Note: the PDK is modified. The flow below ran on IHP SG13G2 with a modified .lib file, in which the cells' delays, pin capacitances and power were randomly rescaled. The results are therefore not those of the original IHP SG13G2. The other PDK files (.lef, .gds, wire RC) are unchanged.

**src/rtl/ysyx_22050854_pc_bpu.sv**
```systemverilog
// rtl/ysyx_22050854_pc_bpu.sv - fetch PC register with BTB-based next-PC prediction
// Holds the fetch PC, predicts the next one from a direct-mapped BTB and redirects on mispredict or trap.
module ysyx_22050854_pc_bpu #(
  parameter int              XLEN      = 32,
  parameter logic [XLEN-1:0] RESET_PC  = XLEN'(32'h80000000),
  parameter int              BTB_DEPTH = 16,
  parameter int              CNT_BITS  = 2
) (
  input  logic            clock,
  input  logic            reset,
  input  logic            stall,
  output logic [XLEN-1:0] pc,
  output logic            pred_taken,
  output logic [XLEN-1:0] pred_target,
  input  logic            res_valid,
  input  logic [XLEN-1:0] res_pc,
  input  logic            res_taken,
  input  logic [XLEN-1:0] res_target,
  input  logic            res_pred_taken,
  input  logic [XLEN-1:0] res_pred_target,
  input  logic            csr_redirect,
  input  logic [XLEN-1:0] csr_pc,
  output logic            mispredict,
  output logic [31:0]     mispredict_cnt
);

  localparam int IDX_W = $clog2(BTB_DEPTH);
  localparam int TAG_W = XLEN - IDX_W - 2;
  localparam logic [CNT_BITS-1:0] CNT_MAX  = '1;
  localparam logic [CNT_BITS-1:0] CNT_INIT = CNT_BITS'(1) << (CNT_BITS - 1);

  logic                btb_valid  [BTB_DEPTH];
  logic [TAG_W-1:0]    btb_tag    [BTB_DEPTH];
  logic [XLEN-1:0]     btb_target [BTB_DEPTH];
  logic [CNT_BITS-1:0] btb_cnt    [BTB_DEPTH];

  logic [IDX_W-1:0] f_idx, r_idx;
  logic [TAG_W-1:0] f_tag, r_tag;
  logic             f_hit, r_hit;
  logic [XLEN-1:0]  next_pc;

  assign f_idx = pc[IDX_W+1:2];
  assign f_tag = pc[XLEN-1:IDX_W+2];
  assign r_idx = res_pc[IDX_W+1:2];
  assign r_tag = res_pc[XLEN-1:IDX_W+2];

  // Lookups read the array before this edge's update lands.
  assign f_hit       = btb_valid[f_idx] && (btb_tag[f_idx] == f_tag);
  assign r_hit       = btb_valid[r_idx] && (btb_tag[r_idx] == r_tag);
  assign pred_taken  = f_hit && btb_cnt[f_idx][CNT_BITS-1];
  assign pred_target = pred_taken ? btb_target[f_idx] : pc + XLEN'(4);

  assign mispredict = res_valid &&
                      ((res_taken != res_pred_taken) ||
                       (res_taken && res_pred_taken && (res_target != res_pred_target)));

  always_comb begin
    next_pc = pred_target;
    if (csr_redirect)    next_pc = csr_pc;
    else if (mispredict) next_pc = res_taken ? res_target : res_pc + XLEN'(4);
    else if (stall)      next_pc = pc;
  end

  always_ff @(posedge clock) begin
    if (reset) begin
      pc             <= RESET_PC;
      mispredict_cnt <= '0;
      for (int i = 0; i < BTB_DEPTH; i++) btb_valid[i] <= 1'b0;
    end else begin
      pc <= next_pc;
      if (mispredict) mispredict_cnt <= mispredict_cnt + 32'd1;
      if (res_valid) begin
        if (r_hit) begin
          if (res_taken) begin
            btb_target[r_idx] <= res_target;
            if (btb_cnt[r_idx] != CNT_MAX) btb_cnt[r_idx] <= btb_cnt[r_idx] + CNT_BITS'(1);
          end else if (btb_cnt[r_idx] != '0) begin
            btb_cnt[r_idx] <= btb_cnt[r_idx] - CNT_BITS'(1);
          end
        end else if (res_taken) begin
          btb_valid[r_idx]  <= 1'b1;
          btb_tag[r_idx]    <= r_tag;
          btb_target[r_idx] <= res_target;
          btb_cnt[r_idx]    <= CNT_INIT;
        end
      end
    end
  end

endmodule

```
**config.mk**
```make
export PLATFORM = ihp-sg13g2
export DESIGN_NAME = ysyx_22050854_pc_bpu
export DESIGN_NICKNAME = d
export VERILOG_FILES = /design/src/rtl/ysyx_22050854_pc_bpu.sv
export SDC_FILE = /design/constraint.sdc
export NUM_CORES = 1
export LEC_CHECK = 0
export BUFFER_PORTS_ARGS = -buffer_cell sg13g2_buf_2
export CAP_MARGIN = 10
export CORE_ASPECT_RATIO = 1.4
export CORE_UTILIZATION = 57
export CTS_CLUSTER_DIAMETER = 150
export DETAILED_ROUTE_END_ITERATION = 8
export LIB_FILES = /design/modified/sg13g2_stdcell_typ_1p20V_25C.lib
export PLACE_DENSITY = 0.87
export SLEW_MARGIN = 30
export SYNTH_ARGS = -nofsm -noshare
export SYNTH_HDL_FRONTEND = slang
export SYNTH_SLANG_ARGS = --single-unit
```
**constraint.sdc**
```tcl
create_clock -name clock -period 2.3 [get_ports clock]
set_clock_uncertainty 0.1 [all_clocks]
set_input_delay 0.115 -clock clock [delete_from_list [all_inputs] [get_ports clock]]
set_output_delay 0.115 -clock clock [all_outputs]
set_load 0.02 [all_outputs]
```
**ihp-sg13g2_excerpts/config.mk**
```make
# Some lines of ihp-sg13g2/config.mk
# The design's config.mk overrides what is set with ?=.
export DONT_USE_CELLS += \
sg13g2_lgcp_1 \
sg13g2_sighold \
sg13g2_slgcp_1 \
sg13g2_dfrbp_2
export MIN_ROUTING_LAYER    ?= Metal2
export MAX_ROUTING_LAYER    ?= Metal5
```
**ihp-sg13g2_excerpts/tech.lef**
```lef
# Some lines of ihp-sg13g2/lef/sg13g2_tech.lef
LAYER Metal1
  TYPE ROUTING ;
  DIRECTION HORIZONTAL ;
  PITCH 0.42 ;
  WIDTH 0.16 ;
END Metal1
LAYER Metal2
  TYPE ROUTING ;
  DIRECTION VERTICAL ;
  PITCH 0.48 ;
  WIDTH 0.20 ;
END Metal2
LAYER Metal3
  TYPE ROUTING ;
  DIRECTION HORIZONTAL ;
  PITCH 0.42 ;
  WIDTH 0.20 ;
END Metal3
LAYER Metal4
  TYPE ROUTING ;
  DIRECTION VERTICAL ;
  PITCH 0.48 ;
  WIDTH 0.20 ;
END Metal4
LAYER Metal5
  TYPE ROUTING ;
  DIRECTION HORIZONTAL ;
  PITCH 0.42 ;
  WIDTH 0.20 ;
END Metal5
# Some lines of ihp-sg13g2/lef/sg13g2_stdcell.lef
SITE CoreSite
  CLASS CORE ;
  SIZE 0.48 BY 3.78 ;
END CoreSite
```
**ihp-sg13g2_excerpts/setRC.tcl**
```tcl
# Some lines of ihp-sg13g2/setRC.tcl
# Resistance in kohm and capacitance in pF, per um of wire. Final timing uses extracted values instead.
set_layer_rc -layer Metal2 -resistance 2.53519E-03 -capacitance 1.69121E-04
set_layer_rc -layer Metal3 -resistance 1.54329E-03 -capacitance 1.82832E-04
set_layer_rc -layer Metal4 -resistance 6.31424E-04 -capacitance 1.66454E-04
set_layer_rc -layer Metal5 -resistance 6.84051E-04 -capacitance 8.57431E-05
set_wire_rc -signal -resistance 2.07259E-03 -capacitance 1.73072E-04
set_wire_rc -clock -resistance 2.48603E-03 -capacitance 1.44812E-04
```
**ihp-sg13g2_excerpts/modified/cells.lib**
```liberty
/* modified .lib (not the original values) */
/* Excerpt of the modified library that the flow read. Cells: for some kinds of gate, the type with
   the most instances after synthesis of the first run. Some cells of the worst setup path after
   layout of the first run are included. Some of that path's arcs have their delay table, with only
   the index points near the path's slews and loads. Where several tables fit an arc's edges, the
   slowest sets its delay; tables that set no delay on this path are left out. The other tables are
   samples, cut to their first index points. Other cells, attributes and tables are omitted. */
/* /design/modified/sg13g2_stdcell_typ_1p20V_25C.lib (modified) */
library (sg13g2_stdcell_typ_1p20V_25C) {
  delay_model : table_lookup;
  capacitive_load_unit (1,pf);
  leakage_power_unit : "1pW";
  time_unit : "1ns";
  voltage_unit : "1V";
  nom_voltage : 1.2;
  power_lut_template (POWER_7x7ds1) {
    variable_1 : input_transition_time;
    variable_2 : total_output_net_capacitance;
  }
  lu_table_template (TIMING_DELAY_7x7ds1) {
    variable_1 : input_net_transition;
    variable_2 : total_output_net_capacitance;
  }
  power_lut_template (passive_POWER_7x1ds1) {
    variable_1 : input_transition_time;
  }
  cell (sg13g2_a21o_1) {
    area : 12.7008;
    pin (X) {
      direction : "output";
      function : "((A1*A2)+B1)";
      max_capacitance : 0.3;
      timing () {
        related_pin : "A2";
        timing_sense : positive_unate;
        timing_type : combinational;
        when : "!B1";
        cell_rise (TIMING_DELAY_7x7ds1) {
          index_1 ("0.0186, 0.0966, 0.174");
          index_2 ("0.001, 0.0234");
          values ( \
            "0.0575898, 0.105589", \
            "0.0801795, 0.128467", \
            "0.0966763, 0.145708" \
          );
        }
      }
    }
    pin (A1) {
      direction : "input";
      capacitance : 0.00315239;
      rise_capacitance : 0.00314358;
      fall_capacitance : 0.00316122;
    }
    pin (A2) {
      direction : "input";
      capacitance : 0.00325651;
      rise_capacitance : 0.00330761;
      fall_capacitance : 0.0032054;
    }
    pin (B1) {
      direction : "input";
      capacitance : 0.00305269;
      rise_capacitance : 0.00312731;
      fall_capacitance : 0.00297808;
    }
  }
  cell (sg13g2_a21oi_1) {
    area : 9.072;
    cell_leakage_power : 152.254;
    pin (Y) {
      direction : "output";
      function : "!((A1*A2)+B1)";
      max_capacitance : 0.3;
    }
    pin (A1) {
      direction : "input";
      capacitance : 0.00349615;
      rise_capacitance : 0.00346367;
      fall_capacitance : 0.00352863;
    }
    pin (A2) {
      direction : "input";
      capacitance : 0.00353741;
      rise_capacitance : 0.00359115;
      fall_capacitance : 0.00348367;
    }
    pin (B1) {
      direction : "input";
      capacitance : 0.00333882;
      rise_capacitance : 0.00342061;
      fall_capacitance : 0.00325704;
    }
  }
  cell (sg13g2_and2_1) {
    area : 9.072;
    cell_leakage_power : 187.15;
    pin (X) {
      direction : "output";
      function : "(A*B)";
      max_capacitance : 0.3;
      timing () {
        related_pin : "A";
        timing_sense : positive_unate;
        timing_type : combinational;
        cell_rise (TIMING_DELAY_7x7ds1) {
          index_1 ("0.174, 0.3294");
          index_2 ("0.0234, 0.039");
          values ( \
            "0.199705, 0.24575", \
            "0.234115, 0.279904" \
          );
        }
      }
    }
    pin (A) {
      direction : "input";
      capacitance : 0.00259341;
      rise_capacitance : 0.00259526;
      fall_capacitance : 0.00259155;
    }
    pin (B) {
      direction : "input";
      capacitance : 0.00258684;
      rise_capacitance : 0.00264129;
      fall_capacitance : 0.00253239;
    }
  }
  cell (sg13g2_buf_1) {
    area : 7.2576;
    cell_leakage_power : 102.595;
    pin (X) {
      direction : "output";
      function : "A";
      max_capacitance : 0.3;
    }
    pin (A) {
      direction : "input";
      capacitance : 0.00210495;
      rise_capacitance : 0.00213224;
      fall_capacitance : 0.00207767;
    }
  }
  cell (sg13g2_buf_8) {
    area : 23.5872;
    pin (X) {
      direction : "output";
      function : "A";
      max_capacitance : 2.4;
      timing () {
        related_pin : "A";
        timing_sense : positive_unate;
        timing_type : combinational;
        cell_fall (TIMING_DELAY_7x7ds1) {
          index_1 ("0.0186, 0.0966, 0.174");
          index_2 ("0.001, 0.1872, 0.312");
          values ( \
            "0.0668232, 0.136299, 0.17416", \
            "0.10621, 0.176968, 0.214893", \
            "0.132433, 0.205485, 0.243426" \
          );
        }
      }
    }
    pin (A) {
      direction : "input";
      capacitance : 0.00796618;
      rise_capacitance : 0.00809923;
      fall_capacitance : 0.00783313;
    }
  }
  cell (sg13g2_dfrbpq_1) {
    area : 48.9888;
    cell_leakage_power : 719.828;
    pin (Q) {
      direction : "output";
      function : "IQ";
      max_capacitance : 0.3;
      timing () {
        related_pin : "CLK";
        timing_sense : non_unate;
        timing_type : rising_edge;
        cell_rise (TIMING_DELAY_7x7ds1) {
          index_1 ("0.0186, 0.0966");
          index_2 ("0.039, 0.0648");
          values ( \
            "0.259575, 0.330007", \
            "0.297071, 0.367153" \
          );
        }
      }
    }
    pin (CLK) {
      direction : "input";
      capacitance : 0.00312974;
      rise_capacitance : 0.00335537;
      fall_capacitance : 0.0028665;
      internal_power () {
        rise_power (passive_POWER_7x1ds1) {
          index_1 ("0.0186, 0.0966");
          values ( \
            "0.0167911, 0.016204" \
          );
        }
      }
    }
    pin (D) {
      direction : "input";
      capacitance : 0.00160417;
      rise_capacitance : 0.00159277;
      fall_capacitance : 0.00161558;
    }
    pin (RESET_B) {
      direction : "input";
      capacitance : 0.00574793;
      rise_capacitance : 0.00575915;
      fall_capacitance : 0.00573857;
    }
    ff (IQ,IQN) {
      clear : "RESET_B'";
      clocked_on : "CLK";
      next_state : "D";
    }
  }
  cell (sg13g2_inv_1) {
    area : 5.4432;
    cell_leakage_power : 66.1534;
    pin (Y) {
      direction : "output";
      function : "!(A)";
      max_capacitance : 0.3;
    }
    pin (A) {
      direction : "input";
      capacitance : 0.00295347;
      rise_capacitance : 0.00300678;
      fall_capacitance : 0.00290018;
    }
  }
  cell (sg13g2_inv_2) {
    area : 7.2576;
    pin (Y) {
      direction : "output";
      function : "!(A)";
      max_capacitance : 0.6;
      timing () {
        related_pin : "A";
        timing_sense : negative_unate;
        timing_type : combinational;
        cell_fall (TIMING_DELAY_7x7ds1) {
          index_1 ("0.0186, 0.0966, 0.174");
          index_2 ("0.001, 0.0468, 0.078");
          values ( \
            "0.012285, 0.0508835, 0.0753708", \
            "0.0242949, 0.0832468, 0.110078", \
            "0.0305032, 0.107345, 0.138885" \
          );
        }
      }
    }
    pin (A) {
      direction : "input";
      capacitance : 0.00584513;
      rise_capacitance : 0.00594969;
      fall_capacitance : 0.00574055;
    }
  }
  cell (sg13g2_mux2_1) {
    area : 18.144;
    cell_leakage_power : 322.704;
    pin (X) {
      direction : "output";
      function : "(!S*A0)+(S*A1)";
      max_capacitance : 0.3;
      timing () {
        related_pin : "A0";
        timing_sense : positive_unate;
        timing_type : combinational;
        cell_rise (TIMING_DELAY_7x7ds1) {
          index_1 ("0.0186, 0.0966");
          index_2 ("0.001, 0.0234");
          values ( \
            "0.0489904, 0.092782", \
            "0.0710123, 0.11501" \
          );
        }
      }
      internal_power () {
        related_pin : "S";
        rise_power (POWER_7x7ds1) {
          index_1 ("0.0186, 0.0966");
          index_2 ("0.001, 0.0234, 0.039");
          values ( \
            "0.00717065, 0.00747132, 0.00749305", \
            "0.00709849, 0.00738392, 0.00743005" \
          );
        }
      }
    }
    pin (A0) {
      direction : "input";
      capacitance : 0.00316983;
      rise_capacitance : 0.00321823;
      fall_capacitance : 0.00312141;
    }
    pin (A1) {
      direction : "input";
      capacitance : 0.00328846;
      rise_capacitance : 0.00333667;
      fall_capacitance : 0.00324024;
    }
    pin (S) {
      direction : "input";
      capacitance : 0.00575735;
      rise_capacitance : 0.00581011;
      fall_capacitance : 0.00570459;
    }
  }
  cell (sg13g2_nand2_1) {
    area : 7.2576;
    cell_leakage_power : 53.6221;
    pin (Y) {
      direction : "output";
      function : "!(A*B)";
      max_capacitance : 0.3;
    }
    pin (A) {
      direction : "input";
      capacitance : 0.0034054;
      rise_capacitance : 0.00345462;
      fall_capacitance : 0.00335618;
    }
    pin (B) {
      direction : "input";
      capacitance : 0.00351418;
      rise_capacitance : 0.00365332;
      fall_capacitance : 0.00337504;
    }
  }
  cell (sg13g2_nand4_1) {
    area : 10.8864;
    pin (Y) {
      direction : "output";
      function : "!(A*B*C*D)";
      max_capacitance : 0.3;
      timing () {
        related_pin : "C";
        timing_sense : negative_unate;
        timing_type : combinational;
        cell_fall (TIMING_DELAY_7x7ds1) {
          index_1 ("0.0966, 0.174");
          index_2 ("0.0234, 0.039, 0.0648");
          values ( \
            "0.178003, 0.254216, 0.379986", \
            "0.194165, 0.270809, 0.396624" \
          );
        }
      }
    }
    pin (A) {
      direction : "input";
      capacitance : 0.00338782;
      rise_capacitance : 0.00342491;
      fall_capacitance : 0.0033507;
    }
    pin (B) {
      direction : "input";
      capacitance : 0.0035522;
      rise_capacitance : 0.00366624;
      fall_capacitance : 0.00343815;
    }
    pin (C) {
      direction : "input";
      capacitance : 0.0035743;
      rise_capacitance : 0.00370334;
      fall_capacitance : 0.00344527;
    }
    pin (D) {
      direction : "input";
      capacitance : 0.00353922;
      rise_capacitance : 0.0036831;
      fall_capacitance : 0.00339536;
    }
  }
  cell (sg13g2_nor2_1) {
    area : 7.2576;
    cell_leakage_power : 93.7036;
    pin (Y) {
      direction : "output";
      function : "!(A+B)";
      max_capacitance : 0.3;
    }
    pin (A) {
      direction : "input";
      capacitance : 0.00294946;
      rise_capacitance : 0.00292181;
      fall_capacitance : 0.0029771;
    }
    pin (B) {
      direction : "input";
      capacitance : 0.00283149;
      rise_capacitance : 0.00290299;
      fall_capacitance : 0.00275998;
    }
  }
  cell (sg13g2_nor3_2) {
    area : 16.3296;
    pin (Y) {
      direction : "output";
      function : "!(A+B+C)";
      max_capacitance : 0.6;
      timing () {
        related_pin : "B";
        timing_sense : negative_unate;
        timing_type : combinational;
        cell_rise (TIMING_DELAY_7x7ds1) {
          index_1 ("0.174, 0.3294, 0.6408");
          index_2 ("0.001, 0.0468");
          values ( \
            "0.0602069, 0.188311", \
            "0.0706539, 0.217312", \
            "0.0837885, 0.266264" \
          );
        }
      }
    }
    pin (A) {
      direction : "input";
      capacitance : 0.0055869;
      rise_capacitance : 0.00552309;
      fall_capacitance : 0.00565071;
    }
    pin (B) {
      direction : "input";
      capacitance : 0.00557925;
      rise_capacitance : 0.00557765;
      fall_capacitance : 0.00558084;
    }
    pin (C) {
      direction : "input";
      capacitance : 0.00540469;
      rise_capacitance : 0.00557086;
      fall_capacitance : 0.00523852;
    }
  }
  cell (sg13g2_o21ai_1) {
    area : 9.072;
    cell_leakage_power : 145.636;
    pin (Y) {
      direction : "output";
      function : "!((A1+A2)*B1)";
      max_capacitance : 0.3;
      timing () {
        related_pin : "A1";
        timing_sense : negative_unate;
        timing_type : combinational;
        cell_rise (TIMING_DELAY_7x7ds1) {
          index_1 ("0.0186, 0.0966, 0.174");
          index_2 ("0.001, 0.0234, 0.039");
          values ( \
            "0.0387681, 0.129704, 0.191971", \
            "0.055302, 0.148499, 0.21093", \
            "0.0660527, 0.164584, 0.227243" \
          );
        }
      }
      internal_power () {
        related_pin : "B1";
        rise_power (POWER_7x7ds1) {
          index_1 ("0.0186, 0.0966");
          index_2 ("0.001, 0.0234");
          values ( \
            "0.00163983, 0.00213711", \
            "0.00149133, 0.00190857" \
          );
        }
      }
    }
    pin (A1) {
      direction : "input";
      capacitance : 0.00350641;
      rise_capacitance : 0.00360275;
      fall_capacitance : 0.00341008;
    }
    pin (A2) {
      direction : "input";
      capacitance : 0.00347422;
      rise_capacitance : 0.00366864;
      fall_capacitance : 0.00327981;
    }
    pin (B1) {
      direction : "input";
      capacitance : 0.00333802;
      rise_capacitance : 0.0034316;
      fall_capacitance : 0.00324443;
    }
  }
  cell (sg13g2_or2_1) {
    area : 9.072;
    cell_leakage_power : 98.8097;
    pin (X) {
      direction : "output";
      function : "(A+B)";
      max_capacitance : 0.3;
      timing () {
        related_pin : "A";
        timing_sense : positive_unate;
        timing_type : combinational;
        cell_rise (TIMING_DELAY_7x7ds1) {
          index_1 ("0.0186, 0.0966");
          index_2 ("0.001, 0.0234");
          values ( \
            "0.042275, 0.0917557", \
            "0.0701478, 0.120021" \
          );
        }
      }
    }
    pin (A) {
      direction : "input";
      capacitance : 0.00293781;
      rise_capacitance : 0.00292657;
      fall_capacitance : 0.00294905;
    }
    pin (B) {
      direction : "input";
      capacitance : 0.00273357;
      rise_capacitance : 0.00279526;
      fall_capacitance : 0.00267187;
    }
  }
  cell (sg13g2_tiehi) {
    area : 7.2576;
    cell_leakage_power : 66.776;
    pin (L_HI) {
      direction : "output";
      function : "1";
    }
  }
  cell (sg13g2_xnor2_1) {
    area : 14.5152;
    cell_leakage_power : 159.709;
    pin (Y) {
      direction : "output";
      function : "!(A^B)";
      max_capacitance : 0.3;
      timing () {
        related_pin : "B";
        timing_sense : positive_unate;
        timing_type : combinational;
        when : "A";
        cell_rise (TIMING_DELAY_7x7ds1) {
          index_1 ("0.0186, 0.0966");
          index_2 ("0.001, 0.0234");
          values ( \
            "0.0585418, 0.116011", \
            "0.0862847, 0.145049" \
          );
        }
      }
    }
    pin (A) {
      direction : "input";
      capacitance : 0.00517205;
      rise_capacitance : 0.00520258;
      fall_capacitance : 0.00514151;
    }
    pin (B) {
      direction : "input";
      capacitance : 0.00468125;
      rise_capacitance : 0.00470084;
      fall_capacitance : 0.00466165;
    }
  }
}
```
# results with the modified .lib
Use of the excerpt's cells after synthesis of the first run
{ "synth_cells_by_type": {"columns": ["cell", "n", "total_area_um2"], "rows": [
  ["mux2_1", 1086, 19704.4],
  ["dfrbpq_1", 1044, 51144.3],
  ["o21ai_1", 216, 1959.6],
  ["buf_1", 202, 1466.0],
  ["nand2_1", 178, 1291.9],
  ["nor2_1", 153, 1110.4],
  ["inv_1", 121, 658.6],
  ["buf_8", 105, 2476.7],
  ["a21oi_1", 93, 843.7],
  ["xnor2_1", 89, 1291.9],
  ["nand4_1", 46, 500.8],
  ["and2_1", 20, 181.4],
  ["a21o_1", 19, 241.3],
  ["or2_1", 14, 127.0],
  ["inv_2", 2, 14.5],
  ["nor3_2", 1, 16.3],
  ["tiehi", 1, 7.3],
  ["types not in the excerpt (20)", 989, 20057.1],
  ["total", 4379, 103093.1]
]} }

Cell delays on the worst setup path of the routed design of the first run
Extracted parasitics: loads include the wires, and delays are computed at the effective capacitance, not at the whole load.
{ "layout_path_start": {"path_kind": "register -> output", "launch_clk_at_ns": 0.4446} }
{ "layout_path_arcs": {"columns": ["cell", "arc", "edge_in_out", "wire_delay_in_ns", "in_slew_ns", "load_pF", "cell_delay_ns"], "rows": [
  ["dfrbpq_1", "CLK->Q", "rise->rise", 0.0000, 0.0282, 0.0540, 0.3036],
  ["and4_1", "A->X", "rise->rise", 0.0029, 0.2191, 0.0176, 0.2541],
  ["nand4_1", "C->Y", "rise->fall", 0.0002, 0.1015, 0.0521, 0.3178],
  ["nor3_2", "B->Y", "fall->rise", 0.0024, 0.3640, 0.0442, 0.2135],
  ["and2_1", "A->X", "rise->rise", 0.0008, 0.1964, 0.0362, 0.2418],
  ["nand4_1", "D->Y", "rise->fall", 0.0011, 0.1628, 0.0120, 0.1337],
  ["nor4_1", "C->Y", "fall->rise", 0.0001, 0.1374, 0.0189, 0.2016],
  ["and2_1", "B->X", "rise->rise", 0.0005, 0.2107, 0.0059, 0.1530],
  ["xnor2_1", "B->Y", "rise->rise", 0.0000, 0.0465, 0.0053, 0.0796],
  ["a21o_1", "A2->X", "rise->rise", 0.0000, 0.0869, 0.0188, 0.1156],
  ["inv_2", "A->Y", "rise->fall", 0.0003, 0.0599, 0.0150, 0.0336],
  ["buf_8", "A->X", "fall->fall", 0.0003, 0.0250, 0.0303, 0.0808]
]} }
{ "layout_path_end": {"arrival_ns": 2.5827, "required_ns": 2.0850, "slack_ns": -0.4977} }

# results with the modified .lib
==> flow_metrics.env, run 1 <==
export IMPL_most_common_cell_after_layout_fill_and_taps_aside="mux2_1"
export IMPL_yosys_warnings=1
export IMPL_simple_logic_cell_fraction_of_the_synthesized_area_pct=6.08
export IMPL_overall_via_count_from_detail_route=47700
export IMPL_layout_nets=6393
export IMPL_min_period_ns=2.80
export IMPL_area_delta_synth_final_pct=23.7
export IMPL_cp_data_required_time_ns=2.09
export IMPL_tritoncts_num_buffers=180
export IMPL_synth_seq_area_share_pct=49.6
export IMPL_grt_setup_unrepaired="yes"
export IMPL_final_layout_size_suffix_gt1_share_pct=13.1
export IMPL_crit_path_max_incr_delay_ns=0.32
export IMPL_gr_total_overflow=0
export IMPL_post_synth_mux_area_share_pct=31.3
export IMPL_nWellTaps=0
export IMPL_max_cap_viol_count=0
export IMPL_final_critical_path_setup_slack_ns=-0.498
export IMPL_power_ir_vdd_worst_v=0.0110
export IMPL_vias_in_the_first_global_route=45400
export IMPL_synth_main_ff_cell="dfrbpq_1"
export IMPL_run_status="complete, but fails checks"
export IMPL_initial_core_util_pct=57.5
export IMPL_total_detailed_routing_wirelength_um=307000
export IMPL_synth_xor_area_share_pct=2.32
export IMPL_finish_instance_area_um2=128000
export IMPL_die_width_um=394
export IMPL_hold_viol_final=0
export IMPL_dp_hpwl_um=200000
export IMPL_synth_compound_area_share_pct=3.94
export IMPL_final_antenna_net_count=0
export IMPL_clkSinkCount=1044
export IMPL_power_density_cell_area_nw_per_um2=536
export IMPL_cts_root_buffer_type="buf_16"
export IMPL_number_of_antenna_violations_at_the_first_check_in_global_routing=1
export IMPL_grt_start_max_net_pins=17
export IMPL_slew_headroom_pct=77.0
export IMPL_route_detailed_drc=0
export IMPL_synth_top_cell_by_area="dfrbpq_1"
export IMPL_htree_levels=5
export IMPL_clk_latency_ns=0.46
export IMPL_top_level_ports=233
export IMPL_viasPerCell=7.61
export IMPL_ys_ff_latch=1044
export IMPL_maximum_buffer_depth_of_the_clock_tree=4
export IMPL_cp_depth=11
export IMPL_syn_instance_count=4379
export IMPL_netlist_top_cells_area="dfrbpq_1 (50%), mux2_1 (19%), mux4_1 (12%)"
export IMPL_path_class="flop to output port"
export IMPL_synth_top_area_share_pct=49.6
export IMPL_io_buffers=232
export IMPL_wire_per_inst_um=49.0
export IMPL_slowest_stage="nand4_1"
export IMPL_netlist_area_um2=103000
export IMPL_layout_common_cells="mux2_1 (1073), tiehi (1044), dfrbpq_1 (1041), buf_1 (486), mux4_1 (330)"
export IMPL_leakage_nw=5180
export IMPL_drt_iter0_drc=5802
export IMPL_critical_path_endpoint_type="output port"
export IMPL_netlist_cell_type_count=37
export IMPL_row_count=132
export IMPL_finalPower_w=0.0684
export IMPL_grt_pass1_wl_um=419000
export IMPL_setup_violations_final=59
export IMPL_crit_end="pred_target[31]"
export IMPL_synth_comb_area_leader="multiplexers"
export IMPL_fanout_violations=1
export IMPL_worst_path_buf_inv=2
export IMPL_maxClockFrequency_ghz=0.357
export IMPL_die_area_um2=212000
export IMPL_dp_cells=5902
export IMPL_syn_avg_cell_area_um2=23.5
export IMPL_cpLargestDelayFamily="simple AND/OR/NAND/NOR gates"
export IMPL_failing_checks="fanout limit, setup timing"
export IMPL_final_min_period_over_clock_period_pct=122
export IMPL_dpl_worst_slack_ns=-0.115
export IMPL_tightestPinTransition_ns=0.577
export IMPL_finalWeightedCongestion=0.666
export IMPL_clk_transition_reported_paths_ns=0.03
export IMPL_num_fill_cells=6353
export IMPL_drt_pre_antenna_iters=7
export IMPL_timing_hold_worst_class="input port to flop"
export IMPL_r2r_setup_slack_ns=-0.20
export IMPL_core_region_area_um2=179000
export IMPL_grt_usage_pct=18.0
export IMPL_start_kind="flop"
export IMPL_timing_critical_path_from="pc[2]"
export IMPL_instances_no_fill=6262
export IMPL_die_h_um=538
export IMPL_cts_tree="done"
export IMPL_dpl_instance_area_um2=116000
export IMPL_reg2regPathDepth=15
export IMPL_worst_path_max_fanout=7
export IMPL_critical_path_cell_chain="and4_1, nand4_1, nor3_2, and2_1, nand4_1, nor4_1, and2_1, xnor2_1, a21o_1, inv_2, buf_8"
export IMPL_crit_reg2reg_capture="pc[18]"
export IMPL_critPathArrivalTime_ns=2.58
export IMPL_final_max_slew_viol_count=0
## repair_timing
action,4_1_cts,5_1_grt
hold buffers,115,0
hold endpoints to repair,547,0
setup endpoints to repair,59,64
pin swaps,27,9
resized for setup,131,37
setup buffers,41,28
## flip-flops by register name, indices dropped and copies added, names as in the netlist, named ones only
| signal | cells |
|---|---|
| btb_target | 512 |
| btb_tag | 416 |
| btb_cnt | 32 |
| mispredict_cnt | 32 |
| pc | 32 |
| btb_valid | 16 |
## cell families (layout without fill, tap and decap cells)
kind of cell,after synthesis,in the layout
simple gates,710,710
mux,1416,1416
xor+xnor,165,165
other cells,1,1046
buf+inv,637,1475
flops,1044,1044
compound gates,406,406
## synthesized netlist by cell type (all sizes together), types with 14 or more instances
cell type	n
and2	20
a22oi	30
nand4	46
xor2	76
nand2b	68
a221oi	47
and4	16
nor2	154
a21o	19
a21oi	94
mux4	330
nor2b	15
buf	514
mux2	1086
nand3	86
xnor2	89
nand2	178
inv	123
nor4	29
o21ai	216
nor3	46
or2	14
dfrbpq	1044
## area by class of cell
class	count	area [µm²]	share of cell area, %
Sequential cell	1044	51100	40.1
Multi-Input combinational cell	2697	45100	35.4
Timing Repair Buffer	1168	14600	11.5
Clock buffer	183	8300	6.51
Tie cell	1044	7580	5.94
Inverter	123	740	0.580
Clock inverter	1	10.9	0.00853
Antenna cell	2	10.9	0.00853
## power breakdown
part           total, W  switching [W]  internal (W)
Clock            0.0183        0.00623        0.0121
Sequential       0.0434        0.00143        0.0420
Combinational   0.00669        0.00345       0.00324
Total            0.0684         0.0111        0.0573
## worst min-delay path by stage
stage,from,endpoint,slack [ns],cells after the start
floorplan,csr_pc[8],pc[8],0.10,2
global placement,btb_tag[3][5],btb_tag[3][5],0.15,2
detailed placement,btb_tag[3][24],btb_tag[3][24],0.16,2
CTS,res_target[5],btb_target[4][5],0.004,3
global route,res_target[5],btb_target[4][5],0.01,3
finish,res_pc[29],btb_tag[13][23],0.11,3
## worst min-delay path: stages
cell,delay (ns)
buf_2,0.11
buf_1,0.27
mux2_1,0.12
## per-layer routing
layer	track usage [%]	routed length [µm]	vias to the layer above
Metal1	-	-	19800
Metal2	43.2	139000	23100
Metal3	24.2	116000	4554
Metal4	6.26	49500	263
Metal5	0.347	2440	-
## per-stage QoR
stage / hold WS, ns / util, % / TNS [ns]
2_1_floorplan: 0.102 / - / 0
3_3_place_gp: 0.149 / 64.6 / -1.65
3_5_place_dp: 0.155 / 64.6 / -4.48
4_1_cts: 0.00368 / 71.0 / -11.17
5_1_grt: 0.00976 / 71.2 / -23.65
6_report: 0.114 / 71.2 / -16.42
No activity file was read; power rests on OpenSTA's default activity.
==> run 2, diff against run 1 <==
- ABC_AREA: default -> 1
# results with the modified .lib
==> run 2 against run 1 <==
Compared with the run above:
- clock-buffer cell count unchanged
- via count up 33%
- highest routed layer unchanged
- the flow still finishes with violations (fanout limit, setup timing)
- maximum frequency up 9.2%
==> flow_metrics.env, run 2 <==
export IMPL_run_status="complete, but fails checks"
export IMPL_failing_checks="fanout limit, setup timing"
export IMPL_register_area_um2=51200
export IMPL_maxClockFrequency_ghz=0.390
export IMPL_die_h_um=533
export IMPL_critPathArrivalTime_ns=2.35
export IMPL_final_min_period_over_clock_period_pct=111
export IMPL_route_detailed_drc=0
export IMPL_netlist_cell_type_count=31
export IMPL_core_region_area_um2=176000
export IMPL_max_cap_viol_count=0
export IMPL_largest_register="btb_target"
export IMPL_area_delta_synth_final_pct=28.1
export IMPL_final_core_util_pct=73.6
export IMPL_leakage_nw=4680
export IMPL_finalWeightedCongestion=0.604
export IMPL_layout_common_cells="nor2_1 (1213), a21oi_1 (1081), tiehi (1044), dfrbpq_1 (1040), o21ai_1 (864)"
export IMPL_die_area_um2=208000
export IMPL_initial_core_util_pct=57.4
export IMPL_num_fill_cells=6741
export IMPL_htree_levels=5
export IMPL_power_ir_vdd_worst_v=0.0144
export IMPL_power_switching_share_pct=17.4
export IMPL_dp_cells=8583
export IMPL_fanout_violations=1
export IMPL_largest_registers="btb_target (512), btb_tag (416)"
export IMPL_most_common_cell_after_layout_fill_and_taps_aside="nor2_1"
export IMPL_cts_root_buffer_type="buf_16"
export IMPL_max_reg_flops=512
export IMPL_slew_headroom_pct=81.7
export IMPL_setup_violations_final=33
export IMPL_dpl_worst_slack_ns=-0.320
export IMPL_cp_data_required_time_ns=2.09
export IMPL_ys_top_cells_by_count="nor2_1 (1243), a21oi_1 (1092), dfrbpq_1 (1044), o21ai_1 (864), nand2_1 (637)"
export IMPL_drt_pre_antenna_iters=5
export IMPL_grt_pass1_wl_um=449000
export IMPL_number_of_antenna_violations_at_the_first_check_in_global_routing=1
export IMPL_syn_instance_count=6962
export IMPL_worst_path_max_fanout=8
export IMPL_syn_avg_cell_area_um2=14.5
export IMPL_netlist_top_cells_area="dfrbpq_1 (51%), a21oi_1 (9.8%), nor2_1 (8.9%)"
export IMPL_synthMostInstantiatedCell="nor2_1"
export IMPL_maximum_buffer_depth_of_the_clock_tree=4
export IMPL_power_switching_w=0.0123
export IMPL_start_kind="flop"
export IMPL_path_class="flop to output port"
export IMPL_total_detailed_routing_wirelength_um=326000
export IMPL_gr_total_overflow=0
export IMPL_instances_no_fill=8957
export IMPL_worst_path_buf_inv=9
export IMPL_vias_in_the_first_global_route=55900
export IMPL_clk_transition_reported_paths_ns=0.03
export IMPL_cpLargestDelayFamily="buffers and inverters"
export IMPL_cts_tree="done"
export IMPL_top_level_ports=233
export IMPL_synth_seq_area_share_pct=50.6
export IMPL_yosys_warnings=1
export IMPL_ys_ff_latch=1044
export IMPL_timing_hold_worst_class="input port to flop"
export IMPL_worst_path_most_repeated_cell="buf_8"
export IMPL_final_max_slew_viol_count=0
export IMPL_grt_setup_unrepaired="yes"
export IMPL_synth_top_cell_by_area="dfrbpq_1"
export IMPL_overall_via_count_from_detail_route=63300
export IMPL_clkSinkCount=1044
export IMPL_share_comb_of_total_power_pct=11.0
export IMPL_io_buffers=232
export IMPL_cell_internal_pwr_w=0.0586
export IMPL_viasPerCell=7.07
export IMPL_clock_power_share_pct=25.5
export IMPL_hold_viol_final=0
export IMPL_seq_power_share_pct=63.4
export IMPL_dp_hpwl_um=229000
export IMPL_r2r_setup_slack_ns=0.01
export IMPL_netlist_area_um2=101000
export IMPL_worst_hold_slack_ns=0.107
export IMPL_final_antenna_net_count=0
export IMPL_power_density_cell_area_nw_per_um2=548
export IMPL_drt_iter0_drc=7736
export IMPL_row_count=131
export IMPL_tritoncts_num_buffers=180
export IMPL_tightestPinTransition_ns=0.458
export IMPL_synth_main_ff_cell="dfrbpq_1"
export IMPL_grt_start_max_net_pins=17
export IMPL_slowest_stage="dfrbpq_2"
export IMPL_critical_path_cell_chain="buf_8, buf_8, buf_4, buf_1, o21ai_1, a21oi_1, nor3_1, nor3_1, nor2_1, nand2_1, nand2_1, inv_1, nand4_1, nor3_2, nand2_2, buf_8, buf_1, buf_8, nand3_1, nand2_2, buf_8"
export IMPL_wire_per_inst_um=36.4
export IMPL_nWellTaps=0
export IMPL_die_width_um=391
export IMPL_grt_usage_pct=18.8
export IMPL_final_setup_tns_ns=-5.72
export IMPL_final_layout_size_suffix_gt1_share_pct=11.8
export IMPL_layout_nets=9087
export IMPL_synth_top_area_share_pct=50.6
export IMPL_min_period_ns=2.56
export IMPL_crit_path_max_incr_delay_ns=0.20
export IMPL_final_critical_path_setup_slack_ns=-0.263
export IMPL_multi_input_area_um2=42000
export IMPL_clk_latency_ns=0.45
export IMPL_critical_path_endpoint_type="output port"
[run 2: changes by cell type in the layout (fill, tap and decap cells not counted), moves of 85 or more]
cell	before	now
a21oi_1	85	1081
a22oi_1	30	300
buf_1	486	593
buf_2	310	395
inv_1	94	426
mux2_1	1073	26
mux4_1	330	0
nand2_1	174	620
nor2_1	152	1213
nor3_1	44	245
o21ai_1	216	864
[run 2: worst reg2reg max path: cells and delay by family (launching register included)]
kind                   cells  stage delay (ns)
buffers and inverters      9             0.82
AOI/OAI and AO/OA          7             0.53
and+or+nand+nor           10             0.52
DFF                        1             0.20
[run 2: logic make-up (layout without fill, tap and decap cells)]
group,Yosys count,after routing,synth area share [%]
buf+inv,1122,2071,8.20
compound gates,2294,2294,21.3
xor+xnor,44,44,0.632
simple gates,2430,2430,18.7
flops,1044,1044,50.6
mux,27,27,0.485
other cells,1,1047,0.00719
[run 2: timing repair]
item | in CTS | in global routing
endpoints found under the hold margin | 454 | 0
pin swaps | 35 | 58
endpoints found under the setup margin | 67 | 43
gates resized for setup | 229 | 181
setup buffers | 30 | 55
hold buffers | 111 | 0
cloned | 0 | 0
[run 2: power groups by stage]
stage,sequential (W),clock (W),combinational [W]
floorplan,0.0446,0,0.00473
global placement,0.0450,0,0.00640
detailed placement,0.0451,0,0.00671
CTS,0.0449,0.0179,0.00719
global route,0.0452,0.0186,0.00837
finish,0.0450,0.0181,0.00783
[run 2: final timing paths]
check                      from                  to  cells past startpoint
max                        flop     pred_target[15]                     21
min                   res_pc[3]      btb_tag[15][6]                      6
max reg2reg                flop              pc[17]                     26
min reg2reg  btb_target[15][17]  btb_target[15][17]                      2
[run 2: through the flow]
step	cell area (µm²)	power [W]
6_report	129000	0.0710
5_1_grt	129000	0.0721
4_1_cts	128000	0.0699
3_5_place_dp	116000	0.0518
3_3_place_gp	116000	0.0514
2_1_floorplan	109000	0.0493
[run 2: area by class of cell]
type                       instances  share of cell area [%]
clock buffer                     183                    6.41
antenna                            3                  0.0126
tie                             1044                    5.86
sequential                      1044                    39.5
inverter                         441                    1.90
multi-input combinational       4795                    32.5
timing repair buffer            1446                    13.8
clock inverter                     1                 0.00841
[run 2: routing by layer]
layer   routed length [µm]  vias to the layer above  global-route usage (%)
Metal4               65100                      554                    6.84
Metal3              120000                     6970                    25.2
Metal2              135000                    28600                    45.1
Metal1                   -                    27200                       -
Metal5                5730                        -                   0.590
==> run 3, diff against run 2 <==
- BUFFER_PORTS_ARGS: -buffer_cell sg13g2_buf_2 -> -buffer_cell sg13g2_buf_4
- CORE_ASPECT_RATIO: 1.4 -> 1.1
- SETUP_SLACK_MARGIN: default -> 0.3
# results with the modified .lib
==> run 3 against run 2 <==
Compared with the run above:
- the flow still finishes with violations (fanout limit, setup timing)
- utilization increased by 1.1 points
- critical path depth fell by 2
- clock-buffer cell count stayed put
==> flow_metrics.env, run 3 (synthesis gave the netlist of run 2 again) <==
export IMPL_dp_cells=8580
export IMPL_nWellTaps=0
export IMPL_slowest_stage="dfrbpq_2"
export IMPL_run_status="complete, but fails checks"
export IMPL_crit_path_max_incr_delay_ns=0.21
export IMPL_gr_total_overflow=0
export IMPL_route_detailed_drc=0
export IMPL_clk_latency_ns=0.45
export IMPL_n_antenna_cell=0
export IMPL_clkSinkCount=1044
export IMPL_die_area_um2=208000
export IMPL_tritoncts_num_buffers=180
export IMPL_critical_path_endpoint_type="output port"
export IMPL_leakage_nw=4660
export IMPL_grt_setup_unrepaired="yes"
export IMPL_most_common_cell_after_layout_fill_and_taps_aside="nor2_1"
export IMPL_final_core_util_pct=74.6
export IMPL_layout_common_cells="nor2_1 (1194), a21oi_1 (1055), tiehi (1044), dfrbpq_1 (1036), o21ai_1 (864)"
export IMPL_layout_nets=9096
export IMPL_cp_data_required_time_ns=2.09
export IMPL_die_h_um=477
export IMPL_largest_register="btb_target"
export IMPL_slew_headroom_pct=81.6
export IMPL_start_kind="flop"
export IMPL_area_delta_synth_final_pct=29.8
export IMPL_num_fill_cells=6333
export IMPL_drt_pre_antenna_iters=7
export IMPL_hold_viol_final=0
export IMPL_worst_path_buf_inv=4
export IMPL_max_reg_flops=512
export IMPL_grt_start_max_net_pins=17
export IMPL_io_buffers=232
export IMPL_final_critical_path_setup_slack_ns=-0.367
export IMPL_multi_input_area_um2=42300
export IMPL_grt_pass1_wl_um=471000
export IMPL_maximum_buffer_depth_of_the_clock_tree=4
export IMPL_die_width_um=436
export IMPL_max_cap_viol_count=0
export IMPL_register_area_um2=51200
export IMPL_htree_levels=5
export IMPL_timing_hold_worst_class="input port to flop"
export IMPL_critPathArrivalTime_ns=2.45
export IMPL_power_ir_vdd_worst_v=0.0169
export IMPL_final_min_period_over_clock_period_pct=116
export IMPL_cts_root_buffer_type="buf_16"
export IMPL_final_max_slew_viol_count=0
export IMPL_power_density_cell_area_nw_per_um2=548
export IMPL_cts_tree="done"
export IMPL_total_detailed_routing_wirelength_um=359000
export IMPL_path_class="flop to output port"
export IMPL_final_antenna_net_count=0
export IMPL_top_level_ports=233
export IMPL_final_setup_tns_ns=-11.43
export IMPL_largest_registers="btb_target (512), btb_tag (416)"
export IMPL_core_region_area_um2=176000
export IMPL_wire_per_inst_um=40.1
export IMPL_worst_path_most_repeated_cell="nor3_2"
export IMPL_instances_no_fill=8963
export IMPL_setup_violations_final=55
export IMPL_initial_core_util_pct=57.5
export IMPL_finalWeightedCongestion=0.615
export IMPL_min_period_ns=2.67
export IMPL_fanout_violations=1
export IMPL_drt_iter0_drc=9305
export IMPL_critical_path_cell_chain="inv_2, nor3_2, nand3_1, nor3_2, nand3_1, nor3_2, nand3_1, buf_8, nor3_2, nand3_1, nor3_2, nand3_1, nor3_2, nand3_1, buf_1, nor2_1, nor3_2, nor2_2, buf_8"
export IMPL_cpLargestDelayFamily="simple AND/OR/NAND/NOR gates"
export IMPL_viasPerCell=7.43
export IMPL_worst_path_max_fanout=4
export IMPL_vias_in_the_first_global_route=57400
export IMPL_tightestPinTransition_ns=0.463
export IMPL_overall_via_count_from_detail_route=66600
export IMPL_row_count=116
export IMPL_failing_checks="fanout limit, setup timing"
export IMPL_clk_transition_reported_paths_ns=0.03
export IMPL_final_layout_size_suffix_gt1_share_pct=12.7
export IMPL_number_of_antenna_violations_at_the_first_check_in_global_routing=2
export IMPL_grt_usage_pct=19.8
export IMPL_dp_hpwl_um=231000
export IMPL_maxClockFrequency_ghz=0.375
==> run 3: changes by cell type in the layout (fill, tap and decap cells not counted), sizes merged <==
cell / delta
buf: +1
dlygate4sd1: +4
dlygate4sd3: +1
antennanp: -3
dlygate4sd2: +3
==> run 3: layout make-up <==
class / count / share of cell area (%)
Inverter: 441 / 1.88
Clock buffer: 183 / 6.33
Clock inverter: 1 / 0.00830
Sequential cell: 1044 / 39.0
Timing Repair Buffer: 1455 / 14.7
Multi-Input combinational cell: 4795 / 32.3
Tie cell: 1044 / 5.78
==> run 3: what timing repair did <==
action                                  in CTS  in global routing
pin swaps                                   40                 67
endpoints found under the hold margin      504                 85
setup buffers                               34                 43
resized for setup                          289                211
hold buffers                               106                 22
endpoints found under the setup margin      76                571
==> run 3: worst paths after layout <==
kind | start | to | slack [ns] | cells after the start
max | pc[4] | pred_target[30] | -0.37 | 19
max reg2reg | flop | pc[16] | -0.15 | 21
min | res_target[31] | btb_target[11][31] | 0.06 | 4
min reg2reg | btb_target[15][15] | btb_target[15][15] | 0.16 | 2
==> run 3: power breakdown <==
group	internal [W]	total (W)	switching, W
combinational	0.00321	0.00829	0.00507
clock	0.0121	0.0184	0.00635
sequential	0.0434	0.0451	0.00168
==> run 3: layer usage <==
layer / up-vias / global-route usage, % / routed length, µm
Metal1: 27200 / - / -
Metal2: 30200 / 45.6 / 139000
Metal3: 8390 / 27.4 / 132000
Metal4: 835 / 7.77 / 80300
Metal5: - / 0.686 / 7720
==> run 3: through the flow <==
step           hold WS [ns]  cell area, µm²  power, W  setup WS [ns]
2_1_floorplan        0.0858          109000    0.0493          0.356
3_3_place_gp          0.141          117000    0.0516        -0.0972
3_5_place_dp          0.143          118000    0.0520         -0.281
4_1_cts            0.000356          129000    0.0702         -0.269
5_1_grt              0.0366          131000    0.0728         -0.480
6_report             0.0618          131000    0.0718         -0.367
==> run 3: worst min-delay path: cells and delay by family <==
kind / cells / cell delay [ns]
compound gates: 1 / 0.05
buf+inv: 3 / 0.39
